This design was run with modified .lib files in place of the original ASAP7 PDK's. Gate delays, capacitances and power were changed (see the excerpt below), so these are not the results of the original ASAP7. The PDK's .lef, .gds and wire RC files are unchanged.

[config.mk]
export PLATFORM = asap7
export DESIGN_NAME = alu_seq_flat
export DESIGN_NICKNAME = d
export VERILOG_FILES = /design/src/rtl/alu_seq_if.sv /design/src/rtl/alu_seq.sv /design/src/flat_wrapper.sv
export SDC_FILE = /design/constraint.sdc
export NUM_CORES = 1
export LEC_CHECK = 0
export ABC_AREA = 1
export BUFFER_PORTS_ARGS = -buffer_cell BUFx4_ASAP7_75t_R
export CAP_MARGIN = 0
export CELL_PAD_IN_SITES_DETAIL_PLACEMENT = 0
export CELL_PAD_IN_SITES_GLOBAL_PLACEMENT = 1
export CORE_MARGIN = 1
export CORE_UTILIZATION = 44
export CORNER = TC
export CTS_BUF_LIST = BUFx8_ASAP7_75t_R
export DETAILED_ROUTE_END_ITERATION = 8
export GPL_TIMING_DRIVEN = 0
export PLACE_DENSITY_LB_ADDON = 0.1
export SYNTH_ARGS = -nofsm -noshare
export SYNTH_HDL_FRONTEND = slang
export SYNTH_SLANG_ARGS = --single-unit
export TC_NLDM_LIB_FILES = /design/modified/asap7sc7p5t_AO_RVT_TT_nldm_211120.lib /design/modified/asap7sc7p5t_INVBUF_RVT_TT_nldm_220122.lib /design/modified/asap7sc7p5t_OA_RVT_TT_nldm_211120.lib /design/modified/asap7sc7p5t_SIMPLE_RVT_TT_nldm_211120.lib /design/modified/asap7sc7p5t_SEQ_RVT_TT_nldm_220123.lib
[constraint.sdc]
# times in ps, capacitances in fF
create_clock -name i_clk -period 230 [get_ports i_clk]
set_input_delay 11.5 -clock i_clk [delete_from_list [all_inputs] [get_ports i_clk]]
set_output_delay 11.5 -clock i_clk [all_outputs]
set_load 2 [all_outputs]
[src/rtl/alu_seq_if.sv]
// Request/response bundle for alu_seq.
// master = decode/write-back side, slave = the unit.
interface alu_seq_if #(
  parameter int WIDTH = 16
) ();
  logic             i_valid;
  logic             o_ready;
  logic [3:0]       i_opcode;
  logic [WIDTH-1:0] i_data1;
  logic [WIDTH-1:0] i_data2;
  logic             o_valid;
  logic [WIDTH-1:0] o_data;
  logic [3:0]       o_flags;

  modport master (
    output i_valid, i_opcode, i_data1, i_data2,
    input  o_ready, o_valid, o_data, o_flags
  );

  modport slave (
    input  i_valid, i_opcode, i_data1, i_data2,
    output o_ready, o_valid, o_data, o_flags
  );
endinterface

[src/rtl/alu_seq.sv]
// Registered ALU with {N,Z,C,V} flags; ALU_SEQ_MUL_EN
// adds an iterative shift-add multiplier on opcode 9.
module alu_seq #(
  parameter int WIDTH = 16
) (
  input  logic       i_clk,
  input  logic       i_rst_n,
  alu_seq_if.slave   bus
);
  localparam int MSB = WIDTH - 1;

  logic [WIDTH-1:0] a, b;
  logic             accept;
  logic             ready;

  logic [WIDTH:0]   sum, dif;
  logic [WIDTH-1:0] res;
  logic             c, v;

  logic [WIDTH-1:0] data_q, data_d;
  logic [3:0]       flags_q, flags_d;
  logic             valid_q, valid_d;

  assign a      = bus.i_data1;
  assign b      = bus.i_data2;
  assign accept = bus.i_valid & ready;

  always_comb begin
    sum = {1'b0, a} + {1'b0, b};
    dif = {1'b0, a} - {1'b0, b};
    res = '0;
    c   = 1'b0;
    v   = 1'b0;
    case (bus.i_opcode)
      4'd0: begin
        res = sum[MSB:0];
        c   = sum[WIDTH];
        v   = (a[MSB] == b[MSB]) && (sum[MSB] != a[MSB]);
      end
      4'd1: begin
        res = dif[MSB:0];
        c   = dif[WIDTH];
        v   = (a[MSB] != b[MSB]) && (dif[MSB] != a[MSB]);
      end
      4'd2: res = a & b;
      4'd3: res = a | b;
      4'd4: res = a ^ b;
      // Shift amount is the whole of B; oversize shifts flush or sign-fill
      4'd5: res = a >> b;
      4'd6: res = a << b;
      4'd7: res = $unsigned($signed(a) >>> b);
      4'd8: res = a;
      default: res = '0;
    endcase
  end

`ifdef ALU_SEQ_MUL_EN
  localparam int CW = $clog2(WIDTH + 1);

  typedef enum logic {
    IDLE,
    MUL_BUSY
  } state_t;

  state_t             state_q, state_d;
  logic [2*WIDTH-1:0] mcand_q, mcand_d;
  logic [2*WIDTH-1:0] acc_q, acc_d;
  logic [WIDTH-1:0]   mplier_q, mplier_d;
  logic [CW-1:0]      cnt_q, cnt_d;

  assign ready = (state_q == IDLE);

  always_comb begin
    state_d  = state_q;
    mcand_d  = mcand_q;
    acc_d    = acc_q;
    mplier_d = mplier_q;
    cnt_d    = cnt_q;
    data_d   = data_q;
    flags_d  = flags_q;
    valid_d  = 1'b0;
    case (state_q)
      IDLE: begin
        if (accept) begin
          if (bus.i_opcode == 4'd9) begin
            mcand_d  = {{WIDTH{1'b0}}, a};
            mplier_d = b;
            acc_d    = '0;
            cnt_d    = CW'(WIDTH);
            state_d  = MUL_BUSY;
          end else begin
            data_d  = res;
            flags_d = {res[MSB], res == '0, c, v};
            valid_d = 1'b1;
          end
        end
      end
      MUL_BUSY: begin
        if (mplier_q[0]) acc_d = acc_q + mcand_q;
        mcand_d  = mcand_q << 1;
        mplier_d = mplier_q >> 1;
        cnt_d    = cnt_q - 1'b1;
        if (cnt_q == CW'(1)) begin
          data_d  = acc_d[MSB:0];
          flags_d = {acc_d[MSB], acc_d[MSB:0] == '0,
                     |acc_d[2*WIDTH-1:WIDTH], 1'b0};
          valid_d = 1'b1;
          state_d = IDLE;
        end
      end
      default: state_d = IDLE;
    endcase
  end

  always_ff @(posedge i_clk or negedge i_rst_n) begin
    if (!i_rst_n) begin
      state_q  <= IDLE;
      mcand_q  <= '0;
      acc_q    <= '0;
      mplier_q <= '0;
      cnt_q    <= '0;
    end else begin
      state_q  <= state_d;
      mcand_q  <= mcand_d;
      acc_q    <= acc_d;
      mplier_q <= mplier_d;
      cnt_q    <= cnt_d;
    end
  end
`else
  assign ready = 1'b1;

  always_comb begin
    data_d  = data_q;
    flags_d = flags_q;
    valid_d = accept;
    if (accept) begin
      data_d  = res;
      flags_d = {res[MSB], res == '0, c, v};
    end
  end
`endif

  always_ff @(posedge i_clk or negedge i_rst_n) begin
    if (!i_rst_n) begin
      data_q  <= '0;
      flags_q <= '0;
      valid_q <= 1'b0;
    end else begin
      data_q  <= data_d;
      flags_q <= flags_d;
      valid_q <= valid_d;
    end
  end

  assign bus.o_ready = ready;
  assign bus.o_valid = valid_q;
  assign bus.o_data  = data_q;
  assign bus.o_flags = flags_q;
endmodule

[src/flat_wrapper.sv]
// flat-port wrapper written by rule: the top's interface ports become plain ports
module alu_seq_flat 
#(
  parameter int WIDTH = 16
)
  (i_clk, i_rst_n, bus_i_valid, bus_i_opcode, bus_i_data1, bus_i_data2, bus_o_ready, bus_o_valid, bus_o_data, bus_o_flags);
  alu_seq_if #(.WIDTH(WIDTH)) bus_i ();
  input  logic i_clk;
  input  logic i_rst_n;
  input wire logic [$bits(bus_i.i_valid)-1:0] bus_i_valid;
  input wire logic [$bits(bus_i.i_opcode)-1:0] bus_i_opcode;
  input wire logic [$bits(bus_i.i_data1)-1:0] bus_i_data1;
  input wire logic [$bits(bus_i.i_data2)-1:0] bus_i_data2;
  output wire logic [$bits(bus_i.o_ready)-1:0] bus_o_ready;
  output wire logic [$bits(bus_i.o_valid)-1:0] bus_o_valid;
  output wire logic [$bits(bus_i.o_data)-1:0] bus_o_data;
  output wire logic [$bits(bus_i.o_flags)-1:0] bus_o_flags;
  assign bus_i.i_valid = bus_i_valid;
  assign bus_i.i_opcode = bus_i_opcode;
  assign bus_i.i_data1 = bus_i_data1;
  assign bus_i.i_data2 = bus_i_data2;
  assign bus_o_ready = bus_i.o_ready;
  assign bus_o_valid = bus_i.o_valid;
  assign bus_o_data = bus_i.o_data;
  assign bus_o_flags = bus_i.o_flags;
  alu_seq #(.WIDTH(WIDTH)) u_core (.i_clk(i_clk), .i_rst_n(i_rst_n), .bus(bus_i));
endmodule
[asap7_excerpts/config.mk]
# From asap7/config.mk (excerpt)
# A value set with ?= is a default, which the design's own settings replace.
export DONT_USE_CELLS          = *x1p*_ASAP7* *xp*_ASAP7*
export DONT_USE_CELLS          += SDF* ICG*
export MIN_ROUTING_LAYER       ?= M2
export MIN_CLK_ROUTING_LAYER   ?= M4
export MAX_ROUTING_LAYER       ?= M7
[asap7_excerpts/tech.lef]
# From asap7/lef/asap7_tech_1x_201209.lef (excerpt)
LAYER M1
  TYPE ROUTING ;
  DIRECTION VERTICAL ;
  PITCH 0.036 ;
  WIDTH 0.018 ;
END M1
LAYER M2
  TYPE ROUTING ;
  DIRECTION HORIZONTAL ;
  WIDTH 0.018 ;
  PITCH 0.045 0.036 ;
END M2
LAYER M3
  TYPE ROUTING ;
  DIRECTION VERTICAL ;
  PITCH 0.036 ;
  WIDTH 0.018 ;
END M3
LAYER M4
  TYPE ROUTING ;
  DIRECTION HORIZONTAL ;
  PITCH 0.048 ;
  WIDTH 0.024 ;
END M4
LAYER M5
  TYPE ROUTING ;
  DIRECTION VERTICAL ;
  PITCH 0.048 ;
  WIDTH 0.024 ;
END M5
LAYER M6
  TYPE ROUTING ;
  DIRECTION HORIZONTAL ;
  PITCH 0.064 ;
  WIDTH 0.032 ;
END M6
LAYER M7
  TYPE ROUTING ;
  DIRECTION VERTICAL ;
  PITCH 0.064 ;
  WIDTH 0.032 ;
  TYPE ROUTING ;
  DIRECTION VERTICAL ;
END M7
# From asap7/lef/asap7sc7p5t_28_R_1x_220121a.lef (excerpt)
SITE asap7sc7p5t
  CLASS CORE ;
  SIZE 0.054 BY 0.270 ;
END asap7sc7p5t
[asap7_excerpts/setRC.tcl]
# From asap7/setRC.tcl (excerpt)
# kohm/um and fF/um, for estimates until the routed wires are extracted.
set_layer_rc -layer M2 -resistance 4.62311E-02 -capacitance 1.84542E-01
set_layer_rc -layer M3 -resistance 3.63251E-02 -capacitance 1.53955E-01
set_layer_rc -layer M4 -resistance 2.03083E-02 -capacitance 1.89434E-01
set_layer_rc -layer M5 -resistance 1.93005E-02 -capacitance 1.71593E-01
set_layer_rc -layer M6 -resistance 1.18619E-02 -capacitance 1.76146E-01
set_layer_rc -layer M7 -resistance 1.25311E-02 -capacitance 1.47030E-01
set_wire_rc -signal -resistance 3.23151E-02 -capacitance 1.73323E-01
set_wire_rc -clock -resistance 5.13971E-02 -capacitance 1.44549E-01
[asap7_excerpts/modified/cells.lib]
/* modified .lib: these are not the original PDK's values */
/* Excerpt of the modified library that the flow read. Cells: for some kinds of gate, the type with
   the most total area after synthesis. Some cells of the worst setup path after synthesis are
   included. Delay tables are given for some arcs of that path, cut to the rows and columns near its
   slews and loads. Of an arc's conditions, only those that set its delay on the path are kept. The
   other tables are samples, cut to their first index points. All files have the units and
   conditions of the first. Other cells, attributes and tables are omitted. */
/* /design/modified/asap7sc7p5t_AO_RVT_TT_nldm_211120.lib (modified) */
library (asap7sc7p5t_AO_RVT_TT_nldm_211120) {
  delay_model : table_lookup;
  capacitive_load_unit (1,ff);
  leakage_power_unit : "1pW";
  time_unit : "1ps";
  voltage_unit : "1V";
  nom_voltage : 0.7;
  lu_table_template (delay_template_7x7_x1) {
    variable_1 : input_net_transition;
    variable_2 : total_output_net_capacitance;
  }
  power_lut_template (power_template_7x7_x1) {
    variable_1 : input_transition_time;
    variable_2 : total_output_net_capacitance;
  }
  cell (AO21x1_ASAP7_75t_R) {
    area : 0.08748;
    pin (Y) {
      direction : output;
      function : "(A1 * A2) + (B)";
      max_capacitance : 46.08;
      timing () {
        related_pin : "B";
        timing_sense : positive_unate;
        timing_type : combinational;
        when : "(!A1 * A2)";
        cell_fall (delay_template_7x7_x1) {
          index_1 ("5, 10, 20, 40");
          index_2 ("0.72, 1.44, 2.88");
          values ( \
            "14.9832, 17.1801, 20.9721", \
            "15.882, 18.0791, 21.8688", \
            "17.7245, 19.907, 23.703", \
            "20.838, 23.0941, 26.9518" \
          );
        }
      }
    }
    pin (A1) {
      direction : input;
      capacitance : 0.617188;
      rise_capacitance : 0.617188;
      fall_capacitance : 0.607702;
    }
    pin (A2) {
      direction : input;
      capacitance : 0.632722;
      rise_capacitance : 0.632722;
      fall_capacitance : 0.632267;
    }
    pin (B) {
      direction : input;
      capacitance : 0.633518;
      rise_capacitance : 0.626606;
      fall_capacitance : 0.633518;
    }
  }
  cell (AOI21x1_ASAP7_75t_R) {
    area : 0.11664;
    leakage_power () {
      value : 77.445;
    }
    pin (Y) {
      direction : output;
      function : "(!A1 * !B) + (!A2 * !B)";
      max_capacitance : 23.04;
      internal_power () {
        related_pin : "B";
        when : "(!A1 * !A2)";
        rise_power (power_template_7x7_x1) {
          index_1 ("5, 10, 20");
          index_2 ("0.36, 0.72, 1.44");
          values ( \
            "0.35512, 0.360646, 0.367388", \
            "0.347077, 0.353949, 0.360167", \
            "0.34671, 0.346625, 0.348782" \
          );
        }
      }
    }
    pin (A1) {
      direction : input;
      capacitance : 1.2349;
      rise_capacitance : 1.2197;
      fall_capacitance : 1.2349;
    }
    pin (A2) {
      direction : input;
      capacitance : 1.06925;
      rise_capacitance : 1.06925;
      fall_capacitance : 1.06834;
    }
    pin (B) {
      direction : input;
      capacitance : 1.25915;
      rise_capacitance : 1.25915;
      fall_capacitance : 1.25696;
    }
  }
}
/* /design/modified/asap7sc7p5t_INVBUF_RVT_TT_nldm_220122.lib (modified) */
library (asap7sc7p5t_INVBUF_RVT_TT_nldm_211120) {
  lu_table_template (delay_template_7x7_x1) {
    variable_1 : input_net_transition;
    variable_2 : total_output_net_capacitance;
  }
  cell (BUFx2_ASAP7_75t_R) {
    area : 0.0729;
    leakage_power () {
      value : 55.9347;
    }
    pin (Y) {
      direction : output;
      function : "A";
      max_capacitance : 92.16;
    }
    pin (A) {
      direction : input;
      capacitance : 0.705248;
      rise_capacitance : 0.705248;
      fall_capacitance : 0.705184;
    }
  }
  cell (BUFx3_ASAP7_75t_R) {
    area : 0.08748;
    pin (Y) {
      direction : output;
      function : "A";
      max_capacitance : 92.16;
      timing () {
        related_pin : "A";
        timing_sense : positive_unate;
        timing_type : combinational;
        cell_fall (delay_template_7x7_x1) {
          index_1 ("5, 10");
          index_2 ("2.88, 5.76, 11.52");
          values ( \
            "16.7914, 20.1366, 26.0551", \
            "18.3041, 21.648, 27.5866" \
          );
        }
      }
    }
    pin (A) {
      direction : input;
      capacitance : 0.831059;
      rise_capacitance : 0.831059;
      fall_capacitance : 0.831027;
    }
  }
  cell (INVx1_ASAP7_75t_R) {
    area : 0.04374;
    leakage_power () {
      value : 28.6489;
    }
    pin (Y) {
      direction : output;
      function : "!A";
      max_capacitance : 46.08;
      timing () {
        related_pin : "A";
        timing_sense : negative_unate;
        timing_type : combinational;
        cell_rise (delay_template_7x7_x1) {
          index_1 ("10, 20, 40");
          index_2 ("0.72, 1.44");
          values ( \
            "4.87164, 6.5049", \
            "6.49219, 8.55042", \
            "8.78634, 11.5912" \
          );
        }
      }
    }
    pin (A) {
      direction : input;
      capacitance : 0.712917;
      rise_capacitance : 0.712917;
      fall_capacitance : 0.712594;
    }
  }
}
/* /design/modified/asap7sc7p5t_OA_RVT_TT_nldm_211120.lib (modified) */
library (asap7sc7p5t_OA_RVT_TT_nldm_211120) {
  lu_table_template (delay_template_7x7_x1) {
    variable_1 : input_net_transition;
    variable_2 : total_output_net_capacitance;
  }
  power_lut_template (power_template_7x7_x1) {
    variable_1 : input_transition_time;
    variable_2 : total_output_net_capacitance;
  }
  cell (OAI21x1_ASAP7_75t_R) {
    area : 0.11664;
    leakage_power () {
      value : 71.4434;
    }
    pin (Y) {
      direction : output;
      function : "(!A1 * !A2) + (!B)";
      max_capacitance : 46.08;
      timing () {
        related_pin : "B";
        timing_sense : negative_unate;
        timing_type : combinational;
        when : "(!A1 * A2)";
        cell_fall (delay_template_7x7_x1) {
          index_1 ("5, 10");
          index_2 ("1.44, 2.88");
          values ( \
            "8.10802, 11.366", \
            "9.26835, 12.5594" \
          );
        }
      }
      internal_power () {
        related_pin : "B";
        when : "(!A1 * A2)";
        rise_power (power_template_7x7_x1) {
          index_1 ("5, 10");
          index_2 ("0.72, 1.44");
          values ( \
            "0.350216, 0.353978", \
            "0.340015, 0.346828" \
          );
        }
      }
    }
    pin (A1) {
      direction : input;
      capacitance : 1.13465;
      rise_capacitance : 1.13465;
      fall_capacitance : 1.11899;
    }
    pin (A2) {
      direction : input;
      capacitance : 0.971547;
      rise_capacitance : 0.971547;
      fall_capacitance : 0.97147;
    }
    pin (B) {
      direction : input;
      capacitance : 1.2757;
      rise_capacitance : 1.27352;
      fall_capacitance : 1.2757;
    }
  }
}
/* /design/modified/asap7sc7p5t_SIMPLE_RVT_TT_nldm_211120.lib (modified) */
library (asap7sc7p5t_SIMPLE_RVT_TT_nldm_211120) {
  lu_table_template (delay_template_7x7_x1) {
    variable_1 : input_net_transition;
    variable_2 : total_output_net_capacitance;
  }
  power_lut_template (power_template_7x7_x1) {
    variable_1 : input_transition_time;
    variable_2 : total_output_net_capacitance;
  }
  cell (AND2x2_ASAP7_75t_R) {
    area : 0.08748;
    leakage_power () {
      value : 127.318;
    }
    pin (Y) {
      direction : output;
      function : "(A * B)";
      max_capacitance : 92.16;
      timing () {
        related_pin : "A";
        timing_sense : positive_unate;
        timing_type : combinational;
        cell_fall (delay_template_7x7_x1) {
          index_1 ("10, 20");
          index_2 ("2.88, 5.76");
          values ( \
            "16.719, 20.2308", \
            "19.1161, 22.6517" \
          );
        }
      }
    }
    pin (A) {
      direction : input;
      capacitance : 0.512326;
      rise_capacitance : 0.512326;
      fall_capacitance : 0.498309;
    }
    pin (B) {
      direction : input;
      capacitance : 0.557901;
      rise_capacitance : 0.557586;
      fall_capacitance : 0.557901;
    }
  }
  cell (FAx1_ASAP7_75t_R) {
    area : 0.20412;
    leakage_power () {
      value : 182.483;
    }
    pin (CON) {
      direction : output;
      function : "(!A * !B) + (!A * !CI) + (!B * !CI)";
      max_capacitance : 46.08;
      timing () {
        related_pin : "A";
        timing_sense : negative_unate;
        timing_type : combinational;
        cell_rise (delay_template_7x7_x1) {
          index_1 ("5, 10");
          index_2 ("0.72, 1.44, 2.88");
          values ( \
            "16.7092, 21.6108, 31.3603", \
            "18.101, 23.0494, 32.787" \
          );
        }
      }
    }
    pin (SN) {
      direction : output;
      function : "(A * B * !CI) + (A * !B * CI) + (!A * B * CI) + (!A * !B * !CI)";
      max_capacitance : 46.08;
    }
    pin (A) {
      direction : input;
      capacitance : 1.84523;
      rise_capacitance : 1.84152;
      fall_capacitance : 1.84523;
    }
    pin (B) {
      direction : input;
      capacitance : 2.01668;
      rise_capacitance : 2.01582;
      fall_capacitance : 2.01668;
    }
    pin (CI) {
      direction : input;
      capacitance : 1.5094;
      rise_capacitance : 1.50722;
      fall_capacitance : 1.5094;
    }
  }
  cell (NAND2x1_ASAP7_75t_R) {
    area : 0.08748;
    leakage_power () {
      value : 46.5301;
    }
    pin (Y) {
      direction : output;
      function : "(!A) + (!B)";
      max_capacitance : 46.08;
      internal_power () {
        related_pin : "B";
        rise_power (power_template_7x7_x1) {
          index_1 ("5, 10");
          index_2 ("0.72, 1.44, 2.88");
          values ( \
            "0.197773, 0.20564, 0.212012", \
            "0.189992, 0.196156, 0.203286" \
          );
        }
      }
    }
    pin (A) {
      direction : input;
      capacitance : 1.35655;
      rise_capacitance : 1.35655;
      fall_capacitance : 1.30694;
    }
    pin (B) {
      direction : input;
      capacitance : 1.35675;
      rise_capacitance : 1.35471;
      fall_capacitance : 1.35675;
    }
  }
  cell (NAND3x1_ASAP7_75t_R) {
    area : 0.16038;
    pin (Y) {
      direction : output;
      function : "(!A) + (!B) + (!C)";
      max_capacitance : 46.08;
      timing () {
        related_pin : "A";
        timing_sense : negative_unate;
        timing_type : combinational;
        cell_rise (delay_template_7x7_x1) {
          index_1 ("5, 10, 20");
          index_2 ("0.72, 1.44, 2.88");
          values ( \
            "5.6374, 7.48896, 10.9418", \
            "6.58781, 8.44996, 11.9122", \
            "8.53371, 10.4642, 13.8757" \
          );
        }
      }
    }
    pin (A) {
      direction : input;
      capacitance : 1.7722;
      rise_capacitance : 1.77071;
      fall_capacitance : 1.7722;
    }
    pin (B) {
      direction : input;
      capacitance : 1.72665;
      rise_capacitance : 1.72665;
      fall_capacitance : 1.65382;
    }
    pin (C) {
      direction : input;
      capacitance : 1.65496;
      rise_capacitance : 1.65496;
      fall_capacitance : 1.57525;
    }
  }
  cell (NOR2x1_ASAP7_75t_R) {
    area : 0.08748;
    leakage_power () {
      value : 59.0852;
    }
    pin (Y) {
      direction : output;
      function : "(!A * !B)";
      max_capacitance : 46.08;
      timing () {
        related_pin : "B";
        timing_sense : negative_unate;
        timing_type : combinational;
        cell_rise (delay_template_7x7_x1) {
          index_1 ("10, 20, 40");
          index_2 ("0.72, 1.44, 2.88, 5.76");
          values ( \
            "6.79941, 8.91058, 12.8607, 20.7255", \
            "8.59453, 11.0776, 15.1361, 23.0277", \
            "10.9729, 14.2897, 19.5024, 27.6131" \
          );
        }
      }
    }
    pin (A) {
      direction : input;
      capacitance : 1.17159;
      rise_capacitance : 1.12758;
      fall_capacitance : 1.17159;
    }
    pin (B) {
      direction : input;
      capacitance : 1.1901;
      rise_capacitance : 1.1901;
      fall_capacitance : 1.18721;
    }
  }
  cell (OR3x1_ASAP7_75t_R) {
    area : 0.08748;
    leakage_power () {
      value : 40.5025;
    }
    pin (Y) {
      direction : output;
      function : "(A) + (B) + (C)";
      max_capacitance : 46.08;
      timing () {
        related_pin : "A";
        timing_sense : positive_unate;
        timing_type : combinational;
        cell_rise (delay_template_7x7_x1) {
          index_1 ("5, 10");
          index_2 ("0.72, 1.44, 2.88");
          values ( \
            "11.0429, 13.5829, 18.41", \
            "12.4337, 14.969, 19.8036" \
          );
        }
      }
    }
    pin (A) {
      direction : input;
      capacitance : 0.567849;
      rise_capacitance : 0.567849;
      fall_capacitance : 0.565836;
    }
    pin (B) {
      direction : input;
      capacitance : 0.53094;
      rise_capacitance : 0.520073;
      fall_capacitance : 0.53094;
    }
    pin (C) {
      direction : input;
      capacitance : 0.531214;
      rise_capacitance : 0.519334;
      fall_capacitance : 0.531214;
    }
  }
  cell (TIEHIx1_ASAP7_75t_R) {
    area : 0.04374;
    leakage_power () {
      value : 0.385807;
    }
    pin (H) {
      direction : output;
      function : "1";
    }
  }
  cell (XOR2x2_ASAP7_75t_R) {
    area : 0.16038;
    leakage_power () {
      value : 210.58;
    }
    pin (Y) {
      direction : output;
      function : "(A * !B) + (!A * B)";
      max_capacitance : 92.16;
      timing () {
        related_pin : "A";
        timing_sense : negative_unate;
        timing_type : combinational;
        when : "B";
        cell_rise (delay_template_7x7_x1) {
          index_1 ("10, 20, 40");
          index_2 ("1.44, 2.88");
          values ( \
            "26.3625, 29.3303", \
            "28.9022, 31.8384", \
            "32.9437, 35.9092" \
          );
        }
      }
    }
    pin (A) {
      direction : input;
      capacitance : 1.25234;
      rise_capacitance : 1.14124;
      fall_capacitance : 1.25234;
    }
    pin (B) {
      direction : input;
      capacitance : 1.32196;
      rise_capacitance : 1.32196;
      fall_capacitance : 1.3115;
    }
  }
}
/* /design/modified/asap7sc7p5t_SEQ_RVT_TT_nldm_220123.lib (modified) */
library (asap7sc7p5t_SEQ_RVT_TT_nldm_220123) {
  lu_table_template (delay_template_7x7) {
    variable_1 : input_net_transition;
    variable_2 : total_output_net_capacitance;
  }
  cell (DFFASRHQNx1_ASAP7_75t_R) {
    area : 0.37908;
    leakage_power () {
      value : 201.988;
    }
    pin (QN) {
      direction : output;
      function : "IQN";
      max_capacitance : 46.08;
      timing () {
        related_pin : "CLK";
        timing_sense : non_unate;
        timing_type : rising_edge;
        cell_rise (delay_template_7x7) {
          index_1 ("5, 10, 20");
          index_2 ("0.72, 1.44");
          values ( \
            "45.1317, 49.6959", \
            "46.6494, 51.2121", \
            "49.6022, 54.1801" \
          );
        }
      }
    }
    pin (CLK) {
      direction : input;
      capacitance : 0.472157;
      rise_capacitance : 0.472157;
      fall_capacitance : 0.470318;
    }
    pin (D) {
      direction : input;
      capacitance : 0.572913;
      rise_capacitance : 0.572913;
      fall_capacitance : 0.56993;
    }
    pin (RESETN) {
      direction : input;
      capacitance : 0.754586;
      rise_capacitance : 0.754586;
      fall_capacitance : 0.75207;
    }
    pin (SETN) {
      direction : input;
      capacitance : 1.10104;
      rise_capacitance : 1.09878;
      fall_capacitance : 1.10104;
    }
    ff (IQN,IQNN) {
      clear : "!SETN";
      clocked_on : "CLK";
      next_state : "!D";
      preset : "!RESETN";
    }
  }
}
Results with the modified .lib:
-- The excerpt's cells in the synthesized netlist
- instances and area (library cell ; count ; total area (um2)):
    AOI21x1 ; 136 ; 15.863
    OAI21x1 ; 124 ; 14.463
    NAND2x1 ; 123 ; 10.760
    NAND3x1 ; 64 ; 10.264
    DFFASRHQNx1 ; 20 ; 7.582
    AO21x1 ; 79 ; 6.911
    NOR2x1 ; 74 ; 6.474
    INVx1 ; 110 ; 4.811
    AND2x2 ; 50 ; 4.374
    BUFx2 ; 44 ; 3.208
    XOR2x2 ; 8 ; 1.283
    BUFx3 ; 12 ; 1.050
    OR3x1 ; 9 ; 0.787
    FAx1 ; 2 ; 0.408
    TIEHIx1 ; 1 ; 0.044
    other types (25) ; 152 ; 17.656
    total ; 1008 ; 105.938

-- Slew, load and delay along the worst setup path after synthesis
Ideal clock, no wire load.
- path type: in2reg
- arrival at the input port: 11.5 ps
- arc by arc (library cell ; arc ; transitions ; input transition (ps) ; load capacitance (fF) ; cell delay (ps) ; output arrival (ps)):
    BUFx3 ; A->Y ; fall->fall ; 0.0 ; 7.73 ; 20.6 ; 32.1
    AND2x2 ; A->Y ; fall->fall ; 19.4 ; 3.59 ; 19.8 ; 52.0
    NOR2x1 ; B->Y ; fall->rise ; 11.4 ; 3.12 ; 13.8 ; 65.8
    INVx2 ; A->Y ; rise->fall ; 22.0 ; 5.99 ; 10.7 ; 76.5
    AO21x1 ; A1->Y ; fall->fall ; 13.3 ; 1.56 ; 18.5 ; 95.0
    AO21x1 ; B->Y ; fall->fall ; 11.0 ; 1.97 ; 19.7 ; 114.7
    INVx1 ; A->Y ; fall->rise ; 12.9 ; 1.27 ; 6.7 ; 121.4
    OAI21x1 ; B->Y ; rise->fall ; 8.3 ; 1.96 ; 10.1 ; 131.4
    AO21x1 ; A1->Y ; fall->fall ; 15.3 ; 2.57 ; 21.7 ; 153.1
    XOR2x2 ; A->Y ; fall->rise ; 15.6 ; 1.35 ; 27.6 ; 180.7
    NAND2x1 ; B->Y ; rise->fall ; 9.6 ; 1.77 ; 6.4 ; 187.1
    NAND3x1 ; A->Y ; fall->rise ; 10.2 ; 2.18 ; 10.3 ; 197.4
    NOR2x2 ; A->Y ; rise->fall ; 18.5 ; 2.76 ; 11.0 ; 208.4
    NOR2x1 ; B->Y ; fall->rise ; 11.6 ; 0.63 ; 6.8 ; 215.2
    AO21x2 ; B->Y ; rise->rise ; 9.8 ; 0.57 ; 11.1 ; 226.3
- arrival time: 226.3 ps
- required time: 213.8 ps
- path slack: -12.5 ps

Results with the modified .lib:
==> results.txt <==
Clock sinks - 20
Commonest non-fill, non-tap cell in the layout - AOI21x1
DR top layer - M5
Slew @ Worst Pin - 80.6 ps
Final Hold Slack - 9.75 ps
Final Slew Violations - 0
Vias per cell - 7.97
HPWL Detailed - 2840 um
Post-synthesis sequential area ratio - 7.16%
Internal - 0.424 mW
Total grt overflow - 0
Post-synthesis register bit count - 20
Required time of the critical path - 256 ps
RePlAce Congestion - 0.631
Fin crit share - 99.3%
Worst-path fanout max - 6
Slowest stage cell, crit path - AO21x2
CTS tree - done
CTS Buf Count - 3
Sequential Power Share - 15.8%
Worst setup path class - primary input to flip-flop
Synth Cell Area - 106 um^2
Die Width - 17.5 um
Comb power frac - 72.3%
Sw Pwr - 0.392 mW
M2 Routed Length - 1370 um
First-pass GRT wire length - 5020 um
Clk slew on worst S/H paths - 15 ps
CP dominant cell by count - OAI21x1
Area Overhead vs Synth - 15.3%
Vias in the first global route - 8416
Pwr/cell area - 6680 mW/mm^2
Tmin final - 228 ps
Leakage - 56.7 nW
Final hold viol count - 0
Worst Clk Skew - 0 ps
Clock latency on the worst-skew pair - 40 ps
Sw Share - 48.0%
DIE HEIGHT - 17.5 um
Antenna cell count - 0
Tot GR Track Use - 13.4%
Clock Power Share - 11.9%
Distinct cells, synth - 40
F_max - 4380 MHz
Post-Place Setup Slack - -62.8 ps
Relative slew slack - 74.8%
Syn avg cell area - 0.105 um^2
Peak supply drop - 0.00532 V
Yosys warning count - 1
Most frequent cells in the layout - AOI21x1, OAI21x1, NAND2x1, INVx1, AO21x1
Tot Pwr - 0.816 mW
MaxCap Viol Count - 0
1st-pass router iterations - 4
Final wirelength - 3490 um
Worst Hold Class - primary input to flip-flop
Status - finished, final reports clean
Initial Util - 44.6%
Top Ports - 61
Port bufs - 46
Drt initial violations - 194
CP Capture Type - flip-flop
M3 Wirelength - 1750 um
Critical path cell sequence - BUFx12f > NOR2x2 > NAND2x2 > NOR2x2 > NAND2x2 > BUFx12f > OAI21x1 > AO21x2 > AOI21x1 > OAI21x1 > NAND2x1 > OAI21x1 > AOI21x1 > NAND2x1 > NOR2x1 > NAND3x1 > OAI21x1
CTS Buffer Depth - 2
Core ar. - 238 um^2
H-tree lvl count - 1
Share of post-route cells with drive strength above 1 - 25.9%
Largest net degree at the start of global routing - 21
Via count - 9758
Clk root buf - BUFx8
Final Setup Violations - 0
Routed len/inst - 2.85 um
Row count - 57
Worst EP arrival - 254 ps
Die area - 307 um^2
PnR worst setup slack - 1.61 ps
Routed wl M4 - 314 um
Nets - 1152
Routed Antenna Nets - 0
Setup crit start kind - primary input
Post-Syn Instances - 1008
Drt drc - 0
Reg2reg setup slack - 135 ps
Slowest stage delay, CP - 25 ps
Unrepaired setup endpoints after global routing - true
==> power by group through the flow <==
stage / logic, mW / clock network [mW] / registers [mW]
3_5_place_dp: 0.563 / 0 / 0.131
4_1_cts: 0.574 / 0.0975 / 0.129
5_1_grt: 0.610 / 0.100 / 0.130
6_report: 0.590 / 0.0970 / 0.129
2_1_floorplan: 0.452 / 0 / 0.131
3_3_place_gp: 0.562 / 0 / 0.131
==> through the flow <==
step           cell area [um^2]  setup TNS, ps  cells  utilization, %
2_1_floorplan               108          -2.42   1028               -
3_3_place_gp                116           -794   1188            49.0
3_5_place_dp                116           -793   1188            49.0
4_1_cts                     119              0   1207            50.2
5_1_grt                     122          -5.19   1224            51.4
6_report                    122              0   1224            51.4
==> worst max-delay path, delay by kind of cell <==
kind,cells,cell delay [ps]
and+or+nand+nor,8,96
AOI/OAI and AO/OA,7,98
buffers and inverters,2,35
==> sequential cells by signal, indices dropped and copies added (netlist names) <==
| signal | cells |
|---|---|
| u_core.bus.o_data | 15 |
| u_core.bus.o_flags | 4 |
| u_core.bus.o_valid | 1 |
==> cell type report <==
cell class / count / area [um^2]
Fill cell: 1468 / 116
Multi-Input combinational cell: 798 / 88.4
Timing Repair Buffer: 77 / 8.66
Sequential cell: 20 / 7.58
Buffer: 64 / 6.56
Inverter: 126 / 6.12
Tap cell: 114 / 3.32
Tie cell: 21 / 0.919
Clock buffer: 3 / 0.525
Clock inverter: 1 / 0.0729
==> layer usage <==
metal / vias up / track usage [%]
M1: 3593 / -
M5: 0 / 1.46
M7: - / 0
M6: 0 / 0
M2: 5491 / 33.0
M3: 619 / 28.2
M4: 55 / 1.74
==> final timing paths <==
path / start / to / cells past startpoint
worst max-delay path: bus_i_data2[6] / u_core.bus.o_flags[2]$_DFFE_PN0P_ / 17
worst min-delay path: bus_i_valid / u_core.bus.o_valid$_DFF_PN0_ / 3
worst max register to register: u_core.bus.o_data[11]$_DFFE_PN0P_ / u_core.bus.o_data[11]$_DFFE_PN0P_ / 2
worst min register to register: u_core.bus.o_data[5]$_DFFE_PN0P_ / u_core.bus.o_data[5]$_DFFE_PN0P_ / 1
max in group asynchronous: i_rst_n / u_core.bus.o_flags[1]$_DFFE_PN0P_ / 3
min in group asynchronous: i_rst_n / u_core.bus.o_flags[3]$_DFFE_PN0P_ / 3
==> cells by family (layout without fill, tap and decap cells) <==
| group | count (synthesis) | in the layout | share of synthesized area, % |
|---|---|---|---|
| AO/OA/AOI/OAI | 395 | 395 | 41.9 |
| XOR/XNOR | 9 | 9 | 1.36 |
| adder cells (fa/ha/maj) | 3 | 3 | 0.509 |
| buffers and inverters | 190 | 271 | 10.6 |
| flip-flops | 20 | 20 | 7.16 |
| other | 1 | 21 | 0.0413 |
| AND/OR/NAND/NOR | 390 | 391 | 38.4 |
==> synth_stat cells, drive strengths merged <==
cell type  count  area (um^2)
NOR2          78         7.06
NOR3          14         2.38
AO22           5        0.656
XNOR2          1        0.160
AOI21        136         15.9
NAND3         64         10.3
OR3            9        0.787
DFFASRHQN     20         7.58
AO32           3        0.350
AND3          39         3.41
XOR2           8         1.28
AND2          51         4.52
AOI22          6        0.875
OAI22          2        0.292
OA21          22         2.25
AOI221         3        0.612
MAJ            1        0.131
BUF           64         5.48
OA22           1        0.146
FA             2        0.408
AND4           6        0.612
TIEHI          1       0.0437
NAND2        129         11.6
AO221          8         1.17
AO21          80         7.01
OA211          2        0.233
OAI21        124         14.5
AOI211         3        0.525
INV          126         5.74
==> repair_timing <==
action                                  in CTS  in global routing
resized for setup                           28                 34
setup buffers                               10                 14
pin swaps                                   17                 32
endpoints found under the hold margin       21                  0
gates cloned                                 1                  3
endpoints found under the setup margin       9                  5
hold buffers                                 4                  0
Note: power is estimated with default switching activity, not from simulation.
